`config.mk`:
```
export PLATFORM = ihp-sg13g2
export DESIGN_NAME = accum_stage
export DESIGN_NICKNAME = d
export VERILOG_FILES = /design/src/rtl/accum_stage_pkg.sv /design/src/rtl/sys_defs.sv /design/src/rtl/sat_add.sv /design/src/rtl/accum_stage.sv
export SDC_FILE = /design/constraint.sdc
export NUM_CORES = 1
export LEC_CHECK = 0
export ABC_AREA = 1
export BUFFER_PORTS_ARGS = -buffer_cell sg13g2_buf_4
export CAP_MARGIN = 15
export CORE_MARGIN = 24
export CORE_UTILIZATION = 48
export CTS_BUF_LIST = sg13g2_buf_4 sg13g2_buf_8
export CTS_CLUSTER_SIZE = 5
export DETAILED_ROUTE_END_ITERATION = 10
export HOLD_SLACK_MARGIN = 0.05
export PLACE_DENSITY = 0.8
export SYNTH_ARGS = -nofsm -noshare
export SYNTH_HDL_FRONTEND = slang
export SYNTH_SLANG_ARGS = --single-unit
```
`constraint.sdc`:
```
create_clock -name clk -period 2.1 [get_ports clk]
set_input_delay 0.21 -clock clk [delete_from_list [all_inputs] [get_ports clk]]
set_output_delay 0.21 -clock clk [all_outputs]
set_load 0.05 [all_outputs]
```
`src/rtl/accum_stage_pkg.sv`:
```
// Local definitions for the attention accumulator stage.
// Purpose : FSM state encoding, key counter width/limit, a debug view of
//           the FSM and a saturating key-counter increment helper.
// Ports   : none (package only).

package accum_stage_pkg;

  typedef enum logic [1:0] {
    ST_EMPTY    = 2'd0,
    ST_FB_FULL  = 2'd1,
    ST_ROW_FULL = 2'd2
  } acc_state_t;

  localparam int KEY_CNT_W = 8;
  localparam logic [KEY_CNT_W-1:0] KEY_CNT_MAX = 8'hff;

  // Observable snapshot of the controller, handy for binding checkers.
  typedef struct packed {
    acc_state_t           state;
    logic [KEY_CNT_W-1:0] key_cnt;
  } acc_dbg_t;

  function automatic logic [KEY_CNT_W-1:0] key_cnt_inc(input logic [KEY_CNT_W-1:0] c);
    return (c == KEY_CNT_MAX) ? c : c + 8'd1;
  endfunction

endpackage

```
`src/rtl/sys_defs.sv`:
```
// Shared system definitions.
// Purpose : value format of the scaled-V / accumulator lanes that flow
//           between the expmul stages, the accumulator and the normaliser,
//           together with the saturation limits of that format and the
//           embedding dimension used to size vector lanes.
// Ports   : none (package only).

`ifndef MAX_EMBEDDING_DIM
`define MAX_EMBEDDING_DIM 4
`endif

package sys_defs;

  // Signed fixed-point lane produced by the expmul stages.
  typedef logic signed [15:0] EXPMUL_VSHIFT_QT;

  localparam EXPMUL_VSHIFT_QT EXPMUL_VSHIFT_QT_MAX = 16'sh7fff;
  localparam EXPMUL_VSHIFT_QT EXPMUL_VSHIFT_QT_MIN = 16'sh8000;

endpackage

```
`src/rtl/sat_add.sv`:
```
// Per-lane signed saturating adder.
// Purpose : sum = a + b clamped to the EXPMUL_VSHIFT_QT range (no wrap).
// Ports   : a, b (in)  signed lane operands
//           sum  (out) saturated signed sum

module sat_add
  import sys_defs::*;
(
  input  EXPMUL_VSHIFT_QT a,
  input  EXPMUL_VSHIFT_QT b,
  output EXPMUL_VSHIFT_QT sum
);

  localparam int W = $bits(EXPMUL_VSHIFT_QT);

  logic [W:0] wide;

  always_comb begin
    // One guard bit: overflow shows as the two top bits disagreeing,
    // and the guard bit gives the true sign of the result.
    wide = {a[W-1], a} + {b[W-1], b};
    if (wide[W] != wide[W-1]) begin
      sum = wide[W] ? EXPMUL_VSHIFT_QT_MIN : EXPMUL_VSHIFT_QT_MAX;
    end else begin
      sum = wide[W-1:0];
    end
  end

endmodule

```
`src/rtl/accum_stage.sv`:
```
// Online-softmax accumulator stage.
// Purpose : joins the scaled-V stream with the rescaled-accumulator stream,
//           adds them lane-wise with saturation and holds the result in a
//           single output slot. Mid-row results go back to the O-side expmul
//           stage as feedback; the last key of a row produces a finished row
//           (lane DIM-1 carries the softmax denominator).
// Ports   : clk, rst                      clock, synchronous active-high reset
//           v_vld_in/v_rdy_out/v_in       scaled-V input, v_first_in/v_last_in row markers
//           o_vld_in/o_rdy_out/o_in       rescaled accumulator input
//           fb_vld_out/fb_rdy_in/fb_out   partial accumulator feedback
//           row_vld_out/row_rdy_in/row_out finished row
//           key_cnt_out                   keys accumulated in the current row
//           err_out                       sticky protocol error
//
// Handshake: a transfer happens on a clock edge where valid and ready are both
// high. Producers hold valid and data until accepted. Input readys are a
// combinational function of the input valids and the slot state (a join),
// so they may drop while valid is low; output valids come from registers and
// the slot data stays stable while valid && !ready.

module accum_stage
  import sys_defs::*;
  import accum_stage_pkg::*;
#(
  parameter int DIM = `MAX_EMBEDDING_DIM + 1
) (
  input  logic                          clk,
  input  logic                          rst,
  input  logic                          v_vld_in,
  output logic                          v_rdy_out,
  input  EXPMUL_VSHIFT_QT [DIM-1:0]     v_in,
  input  logic                          v_first_in,
  input  logic                          v_last_in,
  input  logic                          o_vld_in,
  output logic                          o_rdy_out,
  input  EXPMUL_VSHIFT_QT [DIM-1:0]     o_in,
  output logic                          fb_vld_out,
  input  logic                          fb_rdy_in,
  output EXPMUL_VSHIFT_QT [DIM-1:0]     fb_out,
  output logic                          row_vld_out,
  input  logic                          row_rdy_in,
  output EXPMUL_VSHIFT_QT [DIM-1:0]     row_out,
  output logic [KEY_CNT_W-1:0]          key_cnt_out,
  output logic                          err_out
);

  acc_state_t                 state_q;
  EXPMUL_VSHIFT_QT [DIM-1:0]  slot_q;
  EXPMUL_VSHIFT_QT [DIM-1:0]  o_eff;
  EXPMUL_VSHIFT_QT [DIM-1:0]  sum_d;
  logic [KEY_CNT_W-1:0]       key_cnt_q;
  logic                       row_closed_q;
  logic                       err_q;
  logic                       drain;
  logic                       slot_free;
  logic                       fire;
  acc_dbg_t                   dbg;

  always_comb begin
    drain     = ((state_q == ST_FB_FULL)  && fb_rdy_in) ||
                ((state_q == ST_ROW_FULL) && row_rdy_in);
    // A draining slot can be refilled on the same edge.
    slot_free = (state_q == ST_EMPTY) || drain;
    // The first key of a row has no accumulator to join with.
    fire      = !rst && v_vld_in && (v_first_in || o_vld_in) && slot_free;
  end

  assign v_rdy_out = fire;
  assign o_rdy_out = fire && !v_first_in;

  always_comb begin
    o_eff = v_first_in ? '0 : o_in;
  end

  for (genvar g = 0; g < DIM; g++) begin : g_lane
    sat_add u_sat_add (
      .a   (v_in[g]),
      .b   (o_eff[g]),
      .sum (sum_d[g])
    );
  end

  // row_closed_q marks the cycle after a last-key fire: the final count is
  // still shown, then cleared unless a new row starts on that very edge.
  always_ff @(posedge clk) begin
    if (rst) begin
      state_q      <= ST_EMPTY;
      slot_q       <= '0;
      key_cnt_q    <= '0;
      row_closed_q <= 1'b0;
      err_q        <= 1'b0;
    end else begin
      if (fire) begin
        slot_q       <= sum_d;
        state_q      <= v_last_in ? ST_ROW_FULL : ST_FB_FULL;
        key_cnt_q    <= (v_first_in || row_closed_q) ? 8'd1 : key_cnt_inc(key_cnt_q);
        row_closed_q <= v_last_in;
      end else begin
        if (drain) begin
          state_q <= ST_EMPTY;
        end
        if (row_closed_q) begin
          key_cnt_q    <= '0;
          row_closed_q <= 1'b0;
        end
      end
      // A closed row's lingering count is not an open row, so a back-to-back
      // first key there is legal.
      if (fire && v_first_in && (key_cnt_q != '0) && !row_closed_q) begin
        err_q <= 1'b1;
      end
      if (o_vld_in && (key_cnt_q == '0) && (state_q == ST_EMPTY)) begin
        err_q <= 1'b1;
      end
    end
  end

  assign dbg = '{state: state_q, key_cnt: key_cnt_q};

  assign fb_vld_out  = (dbg.state == ST_FB_FULL);
  assign row_vld_out = (dbg.state == ST_ROW_FULL);
  assign fb_out      = slot_q;
  assign row_out     = slot_q;
  assign key_cnt_out = dbg.key_cnt;
  assign err_out     = err_q;

endmodule

```
# Yosys cells after proc, flatten, opt, wreduce, memory -nomap -nowiden
# Cells that the tools add are included.
[word_totals] in_bits=168 output_inout_bits=173 ff_bits=92 wordCells=71
[op_classes] n_eq_ne=9 addsub=6 muxes=20 bitwise_logic=1 n_reduce_logical=26
[ops] operator="16-bit two-way mux" count=10
[ops] operator="16-bit by 16-bit adder with 17-bit output" count=5
[ops] operator="80-bit two-way mux" count=1
[ops] operator="8-bit two-way mux" count=4
[ops] operator="1-bit logical AND" count=11
[ops] operator="8-bit by 1-bit adder with 8-bit output (second input constant)" count=1
[ops] operator="8-bit == test (second input constant)" count=1
[ops] operator="8-bit zero test" count=1
[ops] operator="8-bit nonzero test" count=1
[ops] operator="2-bit two-way mux" count=3
[ops] operator="2-bit nonzero test" count=3
[ops] operator="1-bit inequality test" count=5
[ops] operator="1-bit logical OR" count=4
[ops] operator="1-bit zero test" count=3
[ops] operator="3-bit inequality test (second input constant)" count=1
[ops] operator="2-bit by 1-bit == test with 1-bit output (second input constant)" count=1
[ops] operator="2-bit == test (second input constant)" count=1
[ops] operator="2-bit zero test" count=1
[ops] operator="1-bit two-way mux" count=2
[ops] operator="2-bit AND reduction" count=1
[ops] operator="2-bit OR reduction" count=1
[ops] operator="1-bit NOT" count=1

# Depth between registers and ports, before layout
# Gate-level depths: netlist of run 1.
[logic_depth] ltp_word=10 ltp_mapped=27 mapped_depth_nobuf=26

# By module
# From an unflattened synthesis of run 1, not the netlist that was laid out.
[hier_totals] hier_cells=1320 hier_area_um2=15616.4
[by_module_without_submodules] mod="accum_stage" cells_per_inst=610 seq_area_each_um2=4507.0 instances=1 area_per_inst_um2=8694.6
[by_module_without_submodules] mod="sat_add" cells_per_inst=142 seq_area_each_um2=0.0 instances=5 area_per_inst_um2=1384.3

# Least setup slack after synthesis of run 1
# OpenSTA, ideal clock, no wires.
[synth_path] path_type="input to register" start="in v_first_in" end="reg slot_q, in the netlist fb_out[21]" required_time_ns=1.977 stages=25 n_path_buf=4 setup_ns=0.123 setup_slack_ns=0.025 arrival_ns=1.952 path_cell_list="buf_16 > inv_16 > buf_8 > buf_16 > nand3_1 > o21ai_1 > nand2_2 > nand3_1 > nand3_1 > nand2_2 > nand2_2 > nand2_1 > nand3_1 > nand2_2 > nand3b_1 > nand2_1 > nand3_1 > nand2_2 > nand3_1 > nand2_2 > nand2_2 > nand2_2 > buf_8 > nand2_2 > a21oi_2"
[synth_between] elab_chain_cells=4 elab_cells_between_ends=8 classes_between="add/sub (1); eq/ne (1); mux (3); reduce/logical (3)"
[synth_lines] element="start, declared" line="accum_stage.sv:32" rtl="input logic v_first_in,"
[synth_lines] element="80-bit two-way mux" line="accum_stage.sv:72" rtl="o_eff = v_first_in ? '0 : o_in;"
[synth_lines] element="16-bit by 16-bit adder with 17-bit output" line="sat_add.sv:21" rtl="wide = {a[W-1], a} + {b[W-1], b};"
[synth_lines] element="16-bit two-way mux or 1-bit inequality test (tied branches)" line="sat_add.sv:23, sat_add.sv:22"
[synth_lines] element="16-bit two-way mux" line="sat_add.sv:22" rtl="if (wide[W] != wide[W-1]) begin"
[synth_lines] element="end signal, assigned" line="accum_stage.sv:94" rtl="slot_q <= sum_d;"
[synth_lines] element="end, declared" line="accum_stage.sv:48" rtl="EXPMUL_VSHIFT_QT [DIM-1:0] slot_q;"
# Several ways; a longest one is shown, not always the timed one.
# A chain may end at the register's enable or synchronous reset.

# Worst setup path after layout of run 1
[layout_path] start="in v_first_in" end="reg slot_q, in the netlist fb_out[34]"
# The elaborated chain is that of the path after synthesis.

==> results of run 1 <==
## state kept, by name (all words and copies together), names as in the netlist
| name | flops |
|---|---|
| err_out | 1 |
| fb_out | 80 |
| row_closed_q | 1 |
| state_q | 2 |
| key_cnt_out | 8 |
## logic make-up (layout without fill, tap and decap cells)
kind of cell	count (synthesis)	count (layout)	share of synthesized area
compound gates	278	278	0.188
flops	92	92	0.313
simple gates	479	479	0.284
buf+inv	281	758	0.154
other cells	1	92	0.000503
xor+xnor	61	61	0.0614
## layout by cell type, fill, tap and decap left out, drive strengths merged, types with 38 or more instances in the layout
master,synthesis,routed
xnor2,38,38
tiehi,1,92
inv,155,159
a21oi,144,144
buf,126,599
nor2b,50,50
nand3,60,60
nor2,69,69
dfrbpq,92,92
o21ai,129,129
nand2,221,221
nor3,44,44
## final cells by class
| cell class | instances | area, um2 | area share |
|---|---|---|---|
| multi-input cells | 818 | 7820 | 0.365 |
| repair buffers | 582 | 7100 | 0.332 |
| flip-flops and latches | 92 | 4510 | 0.211 |
| inverters | 155 | 887 | 0.0415 |
| tie cells | 92 | 668 | 0.0312 |
| clock buffers | 17 | 401 | 0.0187 |
| clock inverters | 4 | 21.8 | 0.00102 |
## where the power goes
part | internal (W) | switching [W]
clock | 0.000595 | 0.000443
combinational | 0.000727 | 0.000967
sequential | 0.00251 | 0.0000773
## metal layers
layer,track usage,vias to the layer above,share of wire
Metal5,0,-,0.0010
Metal4,0,6,0.028
Metal3,0.170,205,0.43
Metal2,0.277,3832,0.54
Metal1,-,4852,-
## metrics by stage
step           total power [W]  setup slack (ns)
5_1_grt                0.00555           -0.0510
3_5_place_dp           0.00426            -0.159
4_1_cts                0.00531            0.0930
3_3_place_gp           0.00423           -0.0818
6_report               0.00532             0.120
2_1_floorplan          0.00361            0.0251
## worst min path at each step
| stage | from | end | slack (ns) |
|---|---|---|---|
| 6_report | rst | key_cnt_out[5]$_SDFFE_PP0P_ | 0.15 |
| 5_1_grt | rst | key_cnt_out[5]$_SDFFE_PP0P_ | 0.12 |
| 2_1_floorplan | row_closed_q$_SDFF_PP0_ | key_cnt_out[7]$_SDFFE_PP0P_ | 0.27 |
| 3_5_place_dp | row_closed_q$_SDFF_PP0_ | key_cnt_out[7]$_SDFFE_PP0P_ | 0.31 |
| 3_3_place_gp | err_out$_SDFFE_PP0P_ | err_out$_SDFFE_PP0P_ | 0.29 |
| 4_1_cts | rst | key_cnt_out[5]$_SDFFE_PP0P_ | 0.13 |
## repair_timing
action                                  in CTS  in global routing
endpoints found under the hold margin        0                  0
resized for setup                            0                 44
setup buffers                                0                 17
endpoints found under the setup margin       0                 71
==> reports/metrics.cfg, run 1 <==
[clock_network]
clock-sinks = 92
clk_pin_slew_worst_paths_ns = 0.03
cts_inserted_buffers = 17
cts_htree_levels = 4
root_buffer = buf_8
cts_buffer_depth = 2
cts_tree = done
clk_latency_ns = 0.23
ctsHoldBuffers = 0

[timing]
drv_fanout = 1
clock_skew_ns = 0.00374
slew_headroom = 0.883
fmax_ghz = 0.505
period_share = 0.943
max_slew.worst_pin.slew_ns = 0.295
fin_tns_setup_ns = 0
hold_violations = 0
setup_violations = 0
rsz0062_at_grt = yes
post-route-min-period_ns = 1.98
whs_ns = 0.145
slew_violations = 0

[global_routing]
antenna_found_initial = 0
grt_pass1_wl_um = 60600
grt_pass1_vias = 8818
grt_overflow = 0
grt_max_degree = 17
grt_use_total = 0.109

[setup_path]
cpPeakStageDelay_ns = 0.16
path_max_fanout = 8
crit_slowest_cell = nand3_1
crit_top_cell = nand2_2
cp.required_ns = 2.21
start_kind = input port
worstSetupEndpointType = flop
arrival_ns = 2.09
r2r_slack_ns = 0.28
crit_start = v_first_in
rr_startpoint = key_cnt_out[0]$_SDFFE_PP0P_
critical_path.endpoint = fb_out[34]$_SDFFE_PP0P_
timing.rr.end = key_cnt_out[0]$_SDFFE_PP0P_
worst_r2r_path_depth = 13
crit_cells = 23
critical_path_class = input port to flop
cp_top_family = simple AND/OR/NAND/NOR gates
crit_path_cell_trace = buf_16, buf_1, buf_8, o21ai_1, nand2_1, inv_1, nand3_1, nand3_1, nand3_1, nand2_2, nand3b_1, nand2_2, nand3_1, nand2_2, nand3_1, nand2_2, nand2_2, nand2_2, nand2_2, nand2_2, buf_8, nand2_2, a21oi_2
crit_buf_inv = 5

[route]
firstDrtPassIters = 5
vias = 8895
routedLengthmetal2_um = 22200
ant_nets = 0
route.metal4.wl_um = 1140
drc_errors = 0
wl_per_cell_um = 23.2
vias_per_cell = 5.05
routed-wl-metal3_um = 17400
drt_first_iter_violations = 398
wl_um = 40800

[floorplan]
chipHeight_um = 221
start_util = 0.489
io_pins = 341
die_x_um = 221
rows = 45
dieArea_um2 = 49000
nWellTaps = 0
core_region_area_um2 = 29500

[final_layout]
final_nets = 1926
post-route-util = 0.726
fin_area_um2 = 21400
instances_no_fill = 1760
antennaDiodeCount = 0
fill_cells = 1490
drive_above_1_share = 0.300
syn_to_final_growth_pct = 48.4

[min_path]
min_path_type = input port to flop
holdPathStages = 2

[synth]
ys_warn_count = 1
yosys_register_bits = 92
synth_seq_area_share = 0.313
ys.flop_type = dfrbpq_1
synthCells = 1192
synth_top_area_frac = 0.313
syn_area_per_cell_um2 = 12.1
syn_area_um2 = 14400
netlist_top_cells_area = dfrbpq_1 (31%), o21ai_1 (8.1%), nand2_1 (8.1%), a21oi_1 (7.0%), inv_1 (5.7%)
synth_area_leader_cell = dfrbpq_1
ys_types = 32
yosysMostFrequentCell = nand2_1
yosys-top-cells-count = nand2_1 (161), inv_1 (150), o21ai_1 (129), a21oi_1 (112), buf_1 (99)

[pwr]
p_leak_nw = 678
power.density_nw_per_um2 = 249
ir_drop_uv = 5180

[placement]
placed_area_um2 = 20600
port_buffers = 340
numPlacedInstances = 1722
dp_hpwl_um = 35700
gp_congestion = 0.589

[status]
violations = max-fanout violations
run_status = complete, but fails checks

[run]
maxCapViolCount = 0

Power figures use the tool's default switching activity.
==> run 2, diff against run 1 <==
--- a/config.mk
+++ b/config.mk
@@ -6,13 +6,13 @@
 export NUM_CORES = 1
 export LEC_CHECK = 0
 export ABC_AREA = 1
-export BUFFER_PORTS_ARGS = -buffer_cell sg13g2_buf_4
 export CAP_MARGIN = 15
 export CORE_MARGIN = 24
-export CORE_UTILIZATION = 48
+export CORE_UTILIZATION = 60
 export CTS_BUF_LIST = sg13g2_buf_4 sg13g2_buf_8
 export CTS_CLUSTER_SIZE = 5
 export DETAILED_ROUTE_END_ITERATION = 10
+export DONT_BUFFER_PORTS = 1
 export HOLD_SLACK_MARGIN = 0.05
 export PLACE_DENSITY = 0.8
 export SYNTH_ARGS = -nofsm -noshare
==> run 2 against run 1 <==
Net effect:
- cell count down 16%
- combinational power down 45%
- register-to-register slack better by 0.04 ns
- worst hold slack worse by 0.054 ns
- clock power about the same
- critical endpoint is now fb_out[66]$_SDFFE_PP0P_
- the run ends with max-fanout violations, negative setup slack unresolved
==> reports/metrics.cfg, run 2 (synthesis gave the netlist of run 1 again) <==
[floorplan]
nWellTaps = 0
rows = 40
die_x_um = 203
dieArea_um2 = 41200
start_util = 0.617
core_region_area_um2 = 23400
chipHeight_um = 203
io_pins = 341

[final_layout]
largest_reg_flops = 80
layout_commonest_cell = buf_1
syn_to_final_growth_pct = 16.8
post-route-util = 0.721
mostFrequentLayoutCells = buf_1 (258), inv_1 (154), nand2_1 (139)
antennaDiodeCount = 0
drive_above_1_share = 0.125
instances_no_fill = 1471
final_nets = 1637
fin_area_um2 = 16800

[placement]
gp_congestion = 0.612
dp_hpwl_um = 28700
port_buffers = 0
numPlacedInstances = 1310
placed_area_um2 = 15200

[pwr]
power_w = 0.00493
power.density_nw_per_um2 = 293
p_leak_nw = 506
ir_drop_uv = 4770

[timing]
slew_violations = 0
period_share = 1.09
fmax_ghz = 0.436
max_slew.worst_pin.slew_ns = 0.569
hold_violations = 0
rsz0062_at_grt = yes
setup_violations = 8
post-route-min-period_ns = 2.30
fin_ws_ns = -0.196
slew_headroom = 0.773
drv_fanout = 1
clock_skew_ns = 0.00368

[global_routing]
grtUsagemetal4 = 0.00339
grt_use_total = 0.106
grt_max_degree = 82
grt_pass1_vias = 7415
antenna_found_initial = 0
metal2_usage = 0.264
use_metal3 = 0.167
grt_overflow = 0
busiest_layer = Metal2
grt_pass1_wl_um = 50300

[clock_network]
clk_latency_ns = 0.23
cts_inserted_buffers = 17
root_buffer = buf_8
cts_tree = done
cts_buffer_depth = 2
cts_htree_levels = 4
clk_pin_slew_worst_paths_ns = 0.03
clock-sinks = 92

[status]
run_status = complete, but fails checks
violations = max-fanout violations, negative setup slack

[route]
route.metal4.wl_um = 3620
vias = 8521
routedLengthmetal2_um = 19500
wl_um = 38900
wl_per_cell_um = 26.4
ant_nets = 0
drc_errors = 0
vias_per_cell = 5.79
drt_first_iter_violations = 700
firstDrtPassIters = 5
routed-wl-metal3_um = 15700

[setup_path]
path_max_fanout = 81
critical_path_class = input port to flop
critical_path.endpoint = fb_out[66]$_SDFFE_PP0P_
rr_startpoint = state_q[0]$_SDFFE_PP0P_
timing.rr.end = key_cnt_out[6]$_SDFFE_PP0P_
worst_r2r_path_depth = 11
r2r_slack_ns = 0.32
start_kind = input port
worstSetupEndpointType = flop
cp.required_ns = 2.21
arrival_ns = 2.40
crit_start = v_first_in

[min_path]
min_path_type = input port to flop

[run]
maxCapViolCount = 0

run 2: worst max-delay path, stage by stage:
cell	delay (ns)
inv_16	0.03
buf_8	0.07
buf_1	0.08
nand3_1	0.14
o21ai_1	0.14
buf_1	0.12
buf_1	0.07
buf_1	0.07
buf_1	0.07
buf_1	0.08
buf_1	0.07
buf_1	0.06
buf_1	0.06
buf_1	0.07
buf_1	0.07
buf_1	0.07
buf_1	0.08
buf_1	0.08
buf_1	0.09
buf_1	0.08
buf_1	0.08
buf_1	0.07
buf_1	0.08
buf_1	0.08
xor2_1	0.12
nand2_1	0.09
a21oi_2	0.07
run 2: how the worst min path moves through the flow:
stage	depth (start not counted)	startpoint	to
floorplan	1	row_closed_q$_SDFF_PP0_	key_cnt_out[7]$_SDFFE_PP0P_
global placement	1	rst	state_q[1]$_SDFFE_PP0P_
detailed placement	1	rst	state_q[1]$_SDFFE_PP0P_
CTS	2	v_last_in	row_closed_q$_SDFF_PP0_
global route	2	rst	fb_out[78]$_SDFFE_PP0P_
finish	2	rst	fb_out[78]$_SDFFE_PP0P_
run 2: per-layer routing:
metal / share of wire / vias to the layer above
Metal1: - / 4280
Metal3: 0.40 / 440
Metal5: 0.0016 / -
Metal2: 0.50 / 3797
Metal4: 0.093 / 4
run 2: where the power goes:
| part | total (W) | switching (W) | internal, W |
|---|---|---|---|
| registers | 0.00294 | 0.000434 | 0.00251 |
| logic | 0.000934 | 0.000539 | 0.000395 |
| clock network | 0.00105 | 0.000457 | 0.000595 |
run 2: area by class of cell:
class                   count  area (um2)
clock buffers              17         401
clock inverters             4        21.8
fillers                  1170        6530
inverters                 155         891
multi-input cells         818        7820
flip-flops and latches     92        4510
tie cells                  92         668
repair buffers            293        2530
run 2: repair_timing:
action	4_1_cts	5_1_grt
endpoints found under the setup margin	0	62
hold buffers	1	0
resized for setup	0	41
setup buffers	0	139
endpoints found under the hold margin	9	0
run 2: through the flow:
stage / hold slack (ns) / worst slack [ns] / setup TNS (ns)
after CTS: 0.0736 / 0.106 / 0
after global placement: 0.270 / -0.0720 / -2.07
after global routing: 0.0691 / -0.338 / -8.08
after detailed placement: 0.271 / -0.141 / -7.46
after floorplan: 0.267 / 0.0251 / 0
final: 0.0915 / -0.196 / -0.584
==> run 3, diff against run 2 <==
--- a/config.mk
+++ b/config.mk
@@ -5,11 +5,10 @@
 export SDC_FILE = /design/constraint.sdc
 export NUM_CORES = 1
 export LEC_CHECK = 0
-export ABC_AREA = 1
 export CAP_MARGIN = 15
 export CORE_MARGIN = 24
 export CORE_UTILIZATION = 60
-export CTS_BUF_LIST = sg13g2_buf_4 sg13g2_buf_8
+export CTS_BUF_LIST = sg13g2_buf_16
 export CTS_CLUSTER_SIZE = 5
 export DETAILED_ROUTE_END_ITERATION = 10
 export DONT_BUFFER_PORTS = 1
==> run 3 against run 2 <==
Net effect:
- the flow finishes with violations (max-fanout violations)
- setup slack gained 0.38 ns
- synthesized area grew 19%
- core utilization shrank 7.8 points
- design area grew 4.6%
- clock-buffer cell count is the same
- non-clock buffer count shrank 202
- fmax grew 20%
==> reports/metrics.cfg, run 3 <==
[route]
routed-wl-metal3_um = 18100
routedLengthmetal2_um = 20600
drt_first_iter_violations = 564
route.metal4.wl_um = 1630
firstDrtPassIters = 4
vias = 9360
wl_um = 40300
vias_per_cell = 6.52
ant_nets = 0
drc_errors = 0
wl_per_cell_um = 28.1

[synth]
ys_warn_count = 1
synth_area_leader_cell = dfrbpq_1
yosysMostFrequentCell = o21ai_1
ys.flop_type = dfrbpq_1
yosys_register_bits = 92
synth_seq_area_share = 0.264
ys_types = 38
syn_area_um2 = 17100
synth_top_area_frac = 0.264
netlist_top_cells_area = dfrbpq_1 (26%), o21ai_1 (9.7%), a21oi_1 (8.2%), xnor2_1 (7.6%), buf_1 (6.6%)
synthCells = 1426
yosys-top-cells-count = o21ai_1 (183), buf_1 (156), a21oi_1 (154), nor2_1 (153), nand2_1 (134)
syn_area_per_cell_um2 = 12.0

[floorplan]
chipHeight_um = 217
core_region_area_um2 = 27400
io_pins = 341
dieArea_um2 = 47000
nWellTaps = 0
die_x_um = 217
start_util = 0.624
rows = 43

[global_routing]
grt_max_degree = 116
grt_pass1_vias = 8980
grt_pass1_wl_um = 61000
grt_use_total = 0.110
grt_overflow = 0
antenna_found_initial = 0

[setup_path]
worstSetupEndpointType = flop
cpPeakStageDelay_ns = 0.21
cp.required_ns = 2.19
cp_top_family = compound AO/OA/AOI/OAI gates
rr_startpoint = key_cnt_out[3]$_SDFFE_PP0P_
worst_r2r_path_depth = 9
crit_cells = 13
path_max_fanout = 8
crit_slowest_cell = a221oi_1
crit_top_cell = a221oi_1
crit_buf_inv = 2
critical_path_class = input port to flop
crit_path_cell_trace = a21o_1, a221oi_1, o21ai_1, a221oi_1, buf_1, a221oi_1, nor4_1, nor4_1, a221oi_1, nor3_2, nor2_2, buf_4, a21oi_1
r2r_slack_ns = 0.46
timing.rr.end = key_cnt_out[4]$_SDFFE_PP0P_
start_kind = input port
arrival_ns = 2.01

[timing]
clock_skew_ns = 0.00740
max_slew.worst_pin.slew_ns = 0.557
rsz0062_at_grt = no
drv_fanout = 1
fmax_ghz = 0.521
whs_ns = 0.103
fin_tns_setup_ns = 0
post-route-min-period_ns = 1.92
setup_violations = 0
hold_violations = 0
slew_headroom = 0.778
slew_violations = 0
period_share = 0.913

[final_layout]
antennaDiodeCount = 0
final_nets = 1601
drive_above_1_share = 0.0334
fin_area_um2 = 17600
mostFrequentLayoutCells = o21ai_1 (183), a21oi_1 (154), nor2_1 (153)
layout_commonest_cell = o21ai_1
instances_no_fill = 1435
largest_reg_flops = 80
syn_to_final_growth_pct = 3.04

[placement]
placed_area_um2 = 16800
port_buffers = 0
numPlacedInstances = 1412
gp_congestion = 0.584
dp_hpwl_um = 33100

[clock_network]
cts_setup_buffers = 0
clock-sinks = 92
root_buffer = buf_16
cts_buffer_depth = 2
cts_htree_levels = 4
cts_inserted_buffers = 17
clk_pin_slew_worst_paths_ns = 0.03
cts_tree = done
clk_latency_ns = 0.21

[run]
maxCapViolCount = 0

[min_path]
whs_endpoint = row_closed_q$_SDFF_PP0_
min_path_type = input port to flop
holdPathStages = 1
hp-start = v_last_in

[pwr]
power.density_nw_per_um2 = 316
p_leak_nw = 690
ir_drop_uv = 4780

[status]
run_status = complete, but fails checks
violations = max-fanout violations

==> run 3: changes by cell type after synthesis, moves of 27 or more <==
cell / change
a21oi_1: +42
a21oi_2: -30
a221oi_1: +34
and2_1: +27
buf_1: +57
inv_1: -100
nand2_1: -27
nand2_2: -60
nand3_1: -28
nor2_1: +85
o21ai_1: +54
or2_1: +27
xnor2_1: +52
==> run 3: kinds of logic (layout without fill, tap and decap cells) <==
| kind of cell | after synthesis | after routing | synth area share |
|---|---|---|---|
| compound gates | 412 | 412 | 0.237 |
| flops | 92 | 92 | 0.264 |
| simple gates | 547 | 547 | 0.274 |
| other cells | 1 | 92 | 0.000425 |
| xor+xnor | 125 | 125 | 0.106 |
| buf+inv | 245 | 163 | 0.115 |
| mux | 4 | 4 | 0.00425 |
==> run 3: routing by layer <==
metal   GRT usage  share of wire
Metal2      0.270           0.51
Metal4    0.00240          0.040
Metal3      0.177           0.45
Metal5          0              0
==> run 3: repair_timing <==
item                      in CTS  in global routing
hold buffers                   1                  0
hold endpoints to repair      11                  0
resized for setup              0                  0
==> run 3: worst max-delay path by stage <==
stage,startpoint,endpoint
after CTS,v_in[0],fb_out[0]$_SDFFE_PP0P_
after floorplan,v_in[0],fb_out[0]$_SDFFE_PP0P_
after detailed placement,v_in[0],fb_out[5]$_SDFFE_PP0P_
final,v_in[0],fb_out[1]$_SDFFE_PP0P_
after global routing,v_in[0],fb_out[1]$_SDFFE_PP0P_
after global placement,v_in[0],fb_out[1]$_SDFFE_PP0P_
==> run 3: power breakdown <==
group	switching [W]	total [W]	internal (W)
Sequential	0.000429	0.00294	0.00251
Clock	0.000564	0.00174	0.00117
Combinational	0.000498	0.000890	0.000392
==> run 3: cell type report <==
class                      instances  area (um2)
multi-input combinational       1088       10600
fill                            1487        9780
sequential                        92        4510
clock buffer                      17         771
timing repair buffer              91         748
tie                               92         668
inverter                          51         279
clock inverter                     4        21.8
==> run 3: metrics by stage <==
step / utilization / setup WS [ns] / power (W)
finish: 0.643 / 0.182 / 0.00557
global route: 0.643 / 0.0178 / 0.00576
CTS: 0.643 / 0.237 / 0.00558
detailed placement: 0.613 / 0.0126 / 0.00384
global placement: 0.613 / 0.0796 / 0.00381
floorplan: - / 0.154 / 0.00376
